==> config.mk <==
export PLATFORM = asap7
export DESIGN_NAME = sq_wave_sequencer
export DESIGN_NICKNAME = d
export VERILOG_FILES = /design/src/rtl/sq_wave_sequencer.sv
export SDC_FILE = /design/constraint.sdc
export NUM_CORES = 1
export LEC_CHECK = 0
export ABC_AREA = 1
export BUFFER_PORTS_ARGS = -buffer_cell BUFx2_ASAP7_75t_R
export CAP_MARGIN = 20
export CORE_MARGIN = 1
export CORE_UTILIZATION = 60
export CORNER = BC
export CTS_BUF_LIST = BUFx8_ASAP7_75t_R
export CTS_CLUSTER_DIAMETER = 8
export CTS_CLUSTER_SIZE = 14
export DETAILED_ROUTE_END_ITERATION = 6
export PLACE_DENSITY_LB_ADDON = 0.3
export SETUP_SLACK_MARGIN = 2.0
export SYNTH_ARGS = -nofsm -noshare
export SYNTH_HDL_FRONTEND = slang
export SYNTH_SLANG_ARGS = --single-unit
==> constraint.sdc <==
# times in ps, capacitances in fF
create_clock -name clk -period 580 [get_ports clk]
set_input_delay 87 -clock clk [delete_from_list [all_inputs] [get_ports clk]]
set_output_delay 87 -clock clk [all_outputs]
set_load 0.5 [all_outputs]
==> src/rtl/sq_wave_sequencer.sv <==
// -----------------------------------------------------------------------------
// sq_wave_sequencer
//
// Steps a programmable square wave generator through a small table of
// (on, off) interval settings. Each table entry is held for a programmed
// number of generator output periods. Period boundaries are found by
// watching the generator output for rising edges. New settings are applied
// only at those boundaries, so the waveform changes without glitches.
//
// Ports
//   clk         system clock, all logic on the rising edge
//   reset       asynchronous active-low reset (0 = reset)
//   wr_en       table write strobe, accepted only while idle
//   wr_addr     table entry index for a write
//   wr_up       on-interval value written to the entry
//   wr_down     off-interval value written to the entry
//   wr_count    periods to hold the entry (0 behaves as 1)
//   last_idx    index of the final step, captured on an accepted start
//   loop_en     1 = wrap to entry 0 after last_idx, captured on start
//   start       single-cycle start request (ignored while busy)
//   stop        abort request, wins over start and over step advance
//   sq_wave_in  generator output being monitored
//   up          on-interval value driven to the generator
//   down        off-interval value driven to the generator
//   busy        high while loading or running
//   done        one-cycle pulse when a non-looping sequence completes
//   cur_step    index of the table entry currently applied
// -----------------------------------------------------------------------------
module sq_wave_sequencer #(
    parameter int DEPTH = 4,
    parameter int W     = 4,
    parameter int CW    = 8,
    parameter int AW    = $clog2(DEPTH)
) (
    input  logic          clk,
    input  logic          reset,
    input  logic          wr_en,
    input  logic [AW-1:0] wr_addr,
    input  logic [W-1:0]  wr_up,
    input  logic [W-1:0]  wr_down,
    input  logic [CW-1:0] wr_count,
    input  logic [AW-1:0] last_idx,
    input  logic          loop_en,
    input  logic          start,
    input  logic          stop,
    input  logic          sq_wave_in,
    output logic [W-1:0]  up,
    output logic [W-1:0]  down,
    output logic          busy,
    output logic          done,
    output logic [AW-1:0] cur_step
);

    typedef enum logic [1:0] {
        S_IDLE,
        S_LOAD,
        S_RUN
    } state_t;

    state_t        state_q, state_d;
    logic [W-1:0]  up_q, up_d;
    logic [W-1:0]  down_q, down_d;
    logic [AW-1:0] step_q, step_d;
    logic [AW-1:0] last_q, last_d;
    logic          loop_q, loop_d;
    logic          done_q, done_d;
    logic [CW-1:0] cnt_q, cnt_d;
    logic          sq_prev;

    // Settings table, read combinationally.
    logic [W-1:0]  tbl_up   [DEPTH];
    logic [W-1:0]  tbl_down [DEPTH];
    logic [CW-1:0] tbl_cnt  [DEPTH];

    logic          tbl_we;
    logic          rise;
    logic [CW-1:0] entry_cnt;
    logic [CW-1:0] target;
    logic [CW-1:0] cnt_inc;

    assign rise      = sq_wave_in & ~sq_prev;
    assign entry_cnt = tbl_cnt[step_q];
    // A zero count holds the entry for one period, so the counter never wraps.
    assign target    = (entry_cnt == '0) ? CW'(1) : entry_cnt;
    assign cnt_inc   = cnt_q + CW'(1);
    assign tbl_we    = wr_en && (state_q == S_IDLE);

    // NOTE: the table is reset because a cleared table must read back as
    // {1,1,1}; this costs a reset on every storage flop.
    always_ff @(posedge clk or negedge reset) begin
        if (!reset) begin
            for (int i = 0; i < DEPTH; i++) begin
                tbl_up[i]   <= W'(1);
                tbl_down[i] <= W'(1);
                tbl_cnt[i]  <= CW'(1);
            end
        end else if (tbl_we) begin
            tbl_up[wr_addr]   <= wr_up;
            tbl_down[wr_addr] <= wr_down;
            tbl_cnt[wr_addr]  <= wr_count;
        end
    end

    // NOTE: every variable gets its hold value first so no path through the
    // case leaves one unassigned and infers a latch.
    always_comb begin
        state_d = state_q;
        up_d    = up_q;
        down_d  = down_q;
        step_d  = step_q;
        last_d  = last_q;
        loop_d  = loop_q;
        cnt_d   = cnt_q;
        done_d  = 1'b0;

        unique case (state_q)
            S_IDLE: begin
                if (start && !stop) begin
                    state_d = S_LOAD;
                    last_d  = last_idx;
                    loop_d  = loop_en;
                    step_d  = '0;
                end
            end

            S_LOAD: begin
                if (stop) begin
                    state_d = S_IDLE;
                    up_d    = W'(1);
                    down_d  = W'(1);
                    step_d  = '0;
                end else begin
                    up_d    = tbl_up[step_q];
                    down_d  = tbl_down[step_q];
                    cnt_d   = '0;
                    state_d = S_RUN;
                end
            end

            S_RUN: begin
                if (stop) begin
                    // Abort beats a simultaneous advance or completion.
                    state_d = S_IDLE;
                    up_d    = W'(1);
                    down_d  = W'(1);
                    step_d  = '0;
                end else if (rise) begin
                    cnt_d = cnt_inc;
                    if (cnt_inc == target) begin
                        if (step_q != last_q) begin
                            step_d  = step_q + AW'(1);
                            state_d = S_LOAD;
                        end else if (loop_q) begin
                            step_d  = '0;
                            state_d = S_LOAD;
                        end else begin
                            // up/down keep the final entry's values.
                            state_d = S_IDLE;
                            done_d  = 1'b1;
                        end
                    end
                end
            end

            default: state_d = S_IDLE;
        endcase
    end

    // NOTE: sequential state uses non-blocking assignments so every register
    // samples the pre-edge values regardless of statement order.
    always_ff @(posedge clk or negedge reset) begin
        if (!reset) begin
            state_q <= S_IDLE;
            up_q    <= W'(1);
            down_q  <= W'(1);
            step_q  <= '0;
            last_q  <= '0;
            loop_q  <= 1'b0;
            done_q  <= 1'b0;
            cnt_q   <= '0;
            sq_prev <= 1'b0;
        end else begin
            state_q <= state_d;
            up_q    <= up_d;
            down_q  <= down_d;
            step_q  <= step_d;
            last_q  <= last_d;
            loop_q  <= loop_d;
            done_q  <= done_d;
            cnt_q   <= cnt_d;
            sq_prev <= sq_wave_in;
        end
    end

    assign up       = up_q;
    assign down     = down_q;
    assign busy     = (state_q != S_IDLE);
    assign done     = done_q;
    assign cur_step = step_q;

endmodule
==> results.md <==
* Critical path launch point type: flop
* Area growth, synth to finish at 11.2%
* Worst Path Required at 607 ps
* Number of buffers inserted for hold repair after clock tree synthesis at 0
* Max-cap violations at 0
* Antenna viol nets, final at 0
* Vias per cell at 6.50
* First-pass GRT wire length at 2200 microns
* DP HPWL at 947 microns
* Routing usage on M2 at 23.9%
* Number of distinct library cells after synthesis at 33
* Number of cells on the worst reg-to-reg path at 10
* End of the worst register-to-register path: cur_step[0]
* Total Nets Final at 695
* Final Max Slew Viols at 0
* Wire length on M4 at 138 microns
* Longest Clk Path Bufs at 2
* Flip-flop and latch count after synthesis at 89
* Yosys warning count at 1
* Clock sink total at 89
* Simple-gate share of the synthesized area at 22.5%
* Maximum clock rate at 3000 MHz
* DR DRC count at 0
* Via count at 4911
* Die width at 13.3 microns
* Kind of path behind the tightest hold check: flop to flop
* Slowest stage cell on the critical path: DFFASRHQNx1_ASAP7_75t_R
* Final-report hold violation count at 0
* Most utilized layer in the global route result: M2
* # Post-CTS Setup Buffers at 0
* Worst-path clk slew at 13 ps
* Diodes inserted at 0
* Endpoint type of the worst setup path: flop
* Number of CTS-inserted buffers at 9
* Post-detailed-route wirelength per cell at 1.75 microns
* Post-synthesis xor/xnor area fraction at 2.57%
* Sequential cell area fraction in the yosys report at 44.4%
* Slew at the pin closest to its max-slew limit at 227 ps
* Total global routing track utilization at 9.62%
* Root buffer selected by CTS: BUFx8_ASAP7_75t_R
* Placeable Area at 124 sq um
* Largest family of logic cells by synthesized area: simple AND/OR/NAND/NOR gates
* Fraction of registers with async set or reset after synthesis at 100%
* CTS resizes at 0
* Reg2Reg Setup Slack at 247 ps
* Headroom to the max-slew limit at 29.1%
* Synthesized instance count at 555
* H-tree level count at 3
* Critical-path cell list: INVx4, OAI21x1, NOR2x1, NOR2x1, AO21x1, NAND3x1, NOR3x1, AOI21x1, OAI21x1, NAND2x2
* Weighted congestion at the end of routability-driven global placement at 0.515
* M3 Use GR at 18.4%
* Die extent in y at 13.3 microns
* Initial core utilization at 61.2%
* Final number of setup-violating endpoints at 0
* Clock insertion delay at the later pin of the skew report at 42 ps
* Leak at 39.3 nW
* Total length of routed wires at 1330 microns
* Pin count of the biggest net entering global routing at 56
* Hold WS at 42.4 ps
* Congestion Overflow GR at 0
* Status: finished, final reports clean
* Pwr/cell area at 13200 nW/um^2
* Drt first-iter violations at 91
* Share of cells above drive strength 1 at 19.6%
* Share of the synthesized area in compound gates (AO/OA/AOI/OAI) at 21.9%
* Detailed-routed wire length on M3 at 652 microns
* Maximum fanout count along the critical path at 27
* Critical Path End: cur_step[0]
* Total die area at 176 sq um
* Primary FF master, synth: DFFASRHQNx1_ASAP7_75t_R
* Number of detailed-route iterations in the first pass at 4
* Via count of the first global-routing pass at 4518
* Type of the worst setup path: flop to flop
* Final-layout setup total negative slack at 0 ps
* Clock Skew at 2.48 ps
* Final core utilization at 68.0%
* Boundary Pins at 39
* Number of fill cells in the layout at 664
* Number of core rows at 41
* Cell area after synthesis at 76.1 sq um
* Commonest non-fill, non-tap cells in the layout: DFFASRHQNx1_ASAP7_75t_R (89), TIEHIx1_ASAP7_75t_R (89), INVx1_ASAP7_75t_R (84)
* Setup repair after global routing missed its margin: no
* R2R Path Start: cur_step[1]
* Max VDD drop at 6.32 mV
* M4 track demand over resource at 2.05%
* Adder and majority cell fraction of the synthesized area at 0%
* Fraction of the cycle the final worst path needs at 57.5%
* Timing startpoint of the critical path: cur_step[1]
* DRT M2 WL at 497 microns
* Critical path data arrival time at 360 ps
* Count of buffers from port buffering at 38
* Slowest cell delay on critical path at 102 ps
* Synthesized area divided by synthesized cell count at 0.137 sq um
* TritonCTS clock tree: done
* Final critical-path required period at 333 ps
==> flip-flops by register name, indices dropped and copies added, names as in the netlist, 2 cells and up <==
name	count
down	4
tbl_cnt	32
cnt_q	8
tbl_down	16
cur_step	2
last_q	2
tbl_up	16
up	4
state_q	2
==> worst max-delay path, delay by kind of cell, from the launching register on <==
kind | cells | cell delay [ps]
DFF | 1 | 102
buffers and inverters | 1 | 52
and+or+nand+nor | 5 | 77
AOI/OAI and AO/OA | 4 | 73
==> synth_stat cells, types with 9 or more instances <==
library cell	number	area (sq um)
NAND2x1_ASAP7_75t_R	69	6.04
AOI21x1_ASAP7_75t_R	19	2.22
NOR2x1_ASAP7_75t_R	78	6.82
DFFASRHQNx1_ASAP7_75t_R	89	33.7
BUFx2_ASAP7_75t_R	15	1.09
AO21x1_ASAP7_75t_R	63	5.51
OA21x2_ASAP7_75t_R	47	4.80
OAI21x1_ASAP7_75t_R	18	2.10
INVx1_ASAP7_75t_R	80	3.50
NAND2x2_ASAP7_75t_R	9	1.31
AO32x1_ASAP7_75t_R	11	1.28
==> power breakdown <==
| part | internal [mW] | total, mW | leakage, nW | switching (mW) |
|---|---|---|---|---|
| Clock | 0.0813 | 0.161 | 1.70 | 0.0796 |
| Combinational | 0.247 | 0.515 | 27.3 | 0.269 |
| Sequential | 0.362 | 0.437 | 10.3 | 0.0755 |
==> per-stage QoR <==
step	cell area, sq um	cells	power, mW	setup WS (ps)
2_1_floorplan	79.9	643	0.904	347
5_1_grt	84.6	755	1.15	238
3_5_place_dp	82.5	739	0.954	251
3_3_place_gp	82.5	739	0.946	254
4_1_cts	84.6	755	1.11	248
6_report	84.6	755	1.11	247
==> worst min-delay path by stage <==
stage	start	endpoint	slack (ps)	depth (start not counted)
floorplan	down[0]	down[0]	39	1
global placement	down[0]	down[0]	41	1
detailed placement	down[0]	down[0]	42	1
CTS	down[0]	down[0]	42	1
global route	sq_wave_in	sq_prev	43	1
finish	up[0]	up[0]	42	1
==> logic make-up (layout without fill, tap and decap cells) <==
kind of cell / Yosys count / count (layout)
flip-flops: 89 / 89
AND/OR/NAND/NOR: 182 / 182
buffers and inverters: 108 / 138
XOR/XNOR: 12 / 12
AO/OA/AOI/OAI: 163 / 163
other: 1 / 89
==> final cells by class <==
type	count	area, sq um	area share (%)
clock buffer	10	1.75	2.07
multi-input combinational	357	35.8	42.3
tie	89	3.89	4.60
timing repair buffer	40	3.00	3.55
inverter	82	3.73	4.41
sequential	89	33.7	39.9
tap	82	2.39	2.83
clock inverter	6	0.335	0.396
==> routing by layer <==
metal	part of all wire, %	vias up
M7	0	-
M6	0	0
M5	2.8	0
M4	10	33
M3	49	307
M2	38	2671
M1	-	1900
(Power assumes the default switching activity.)
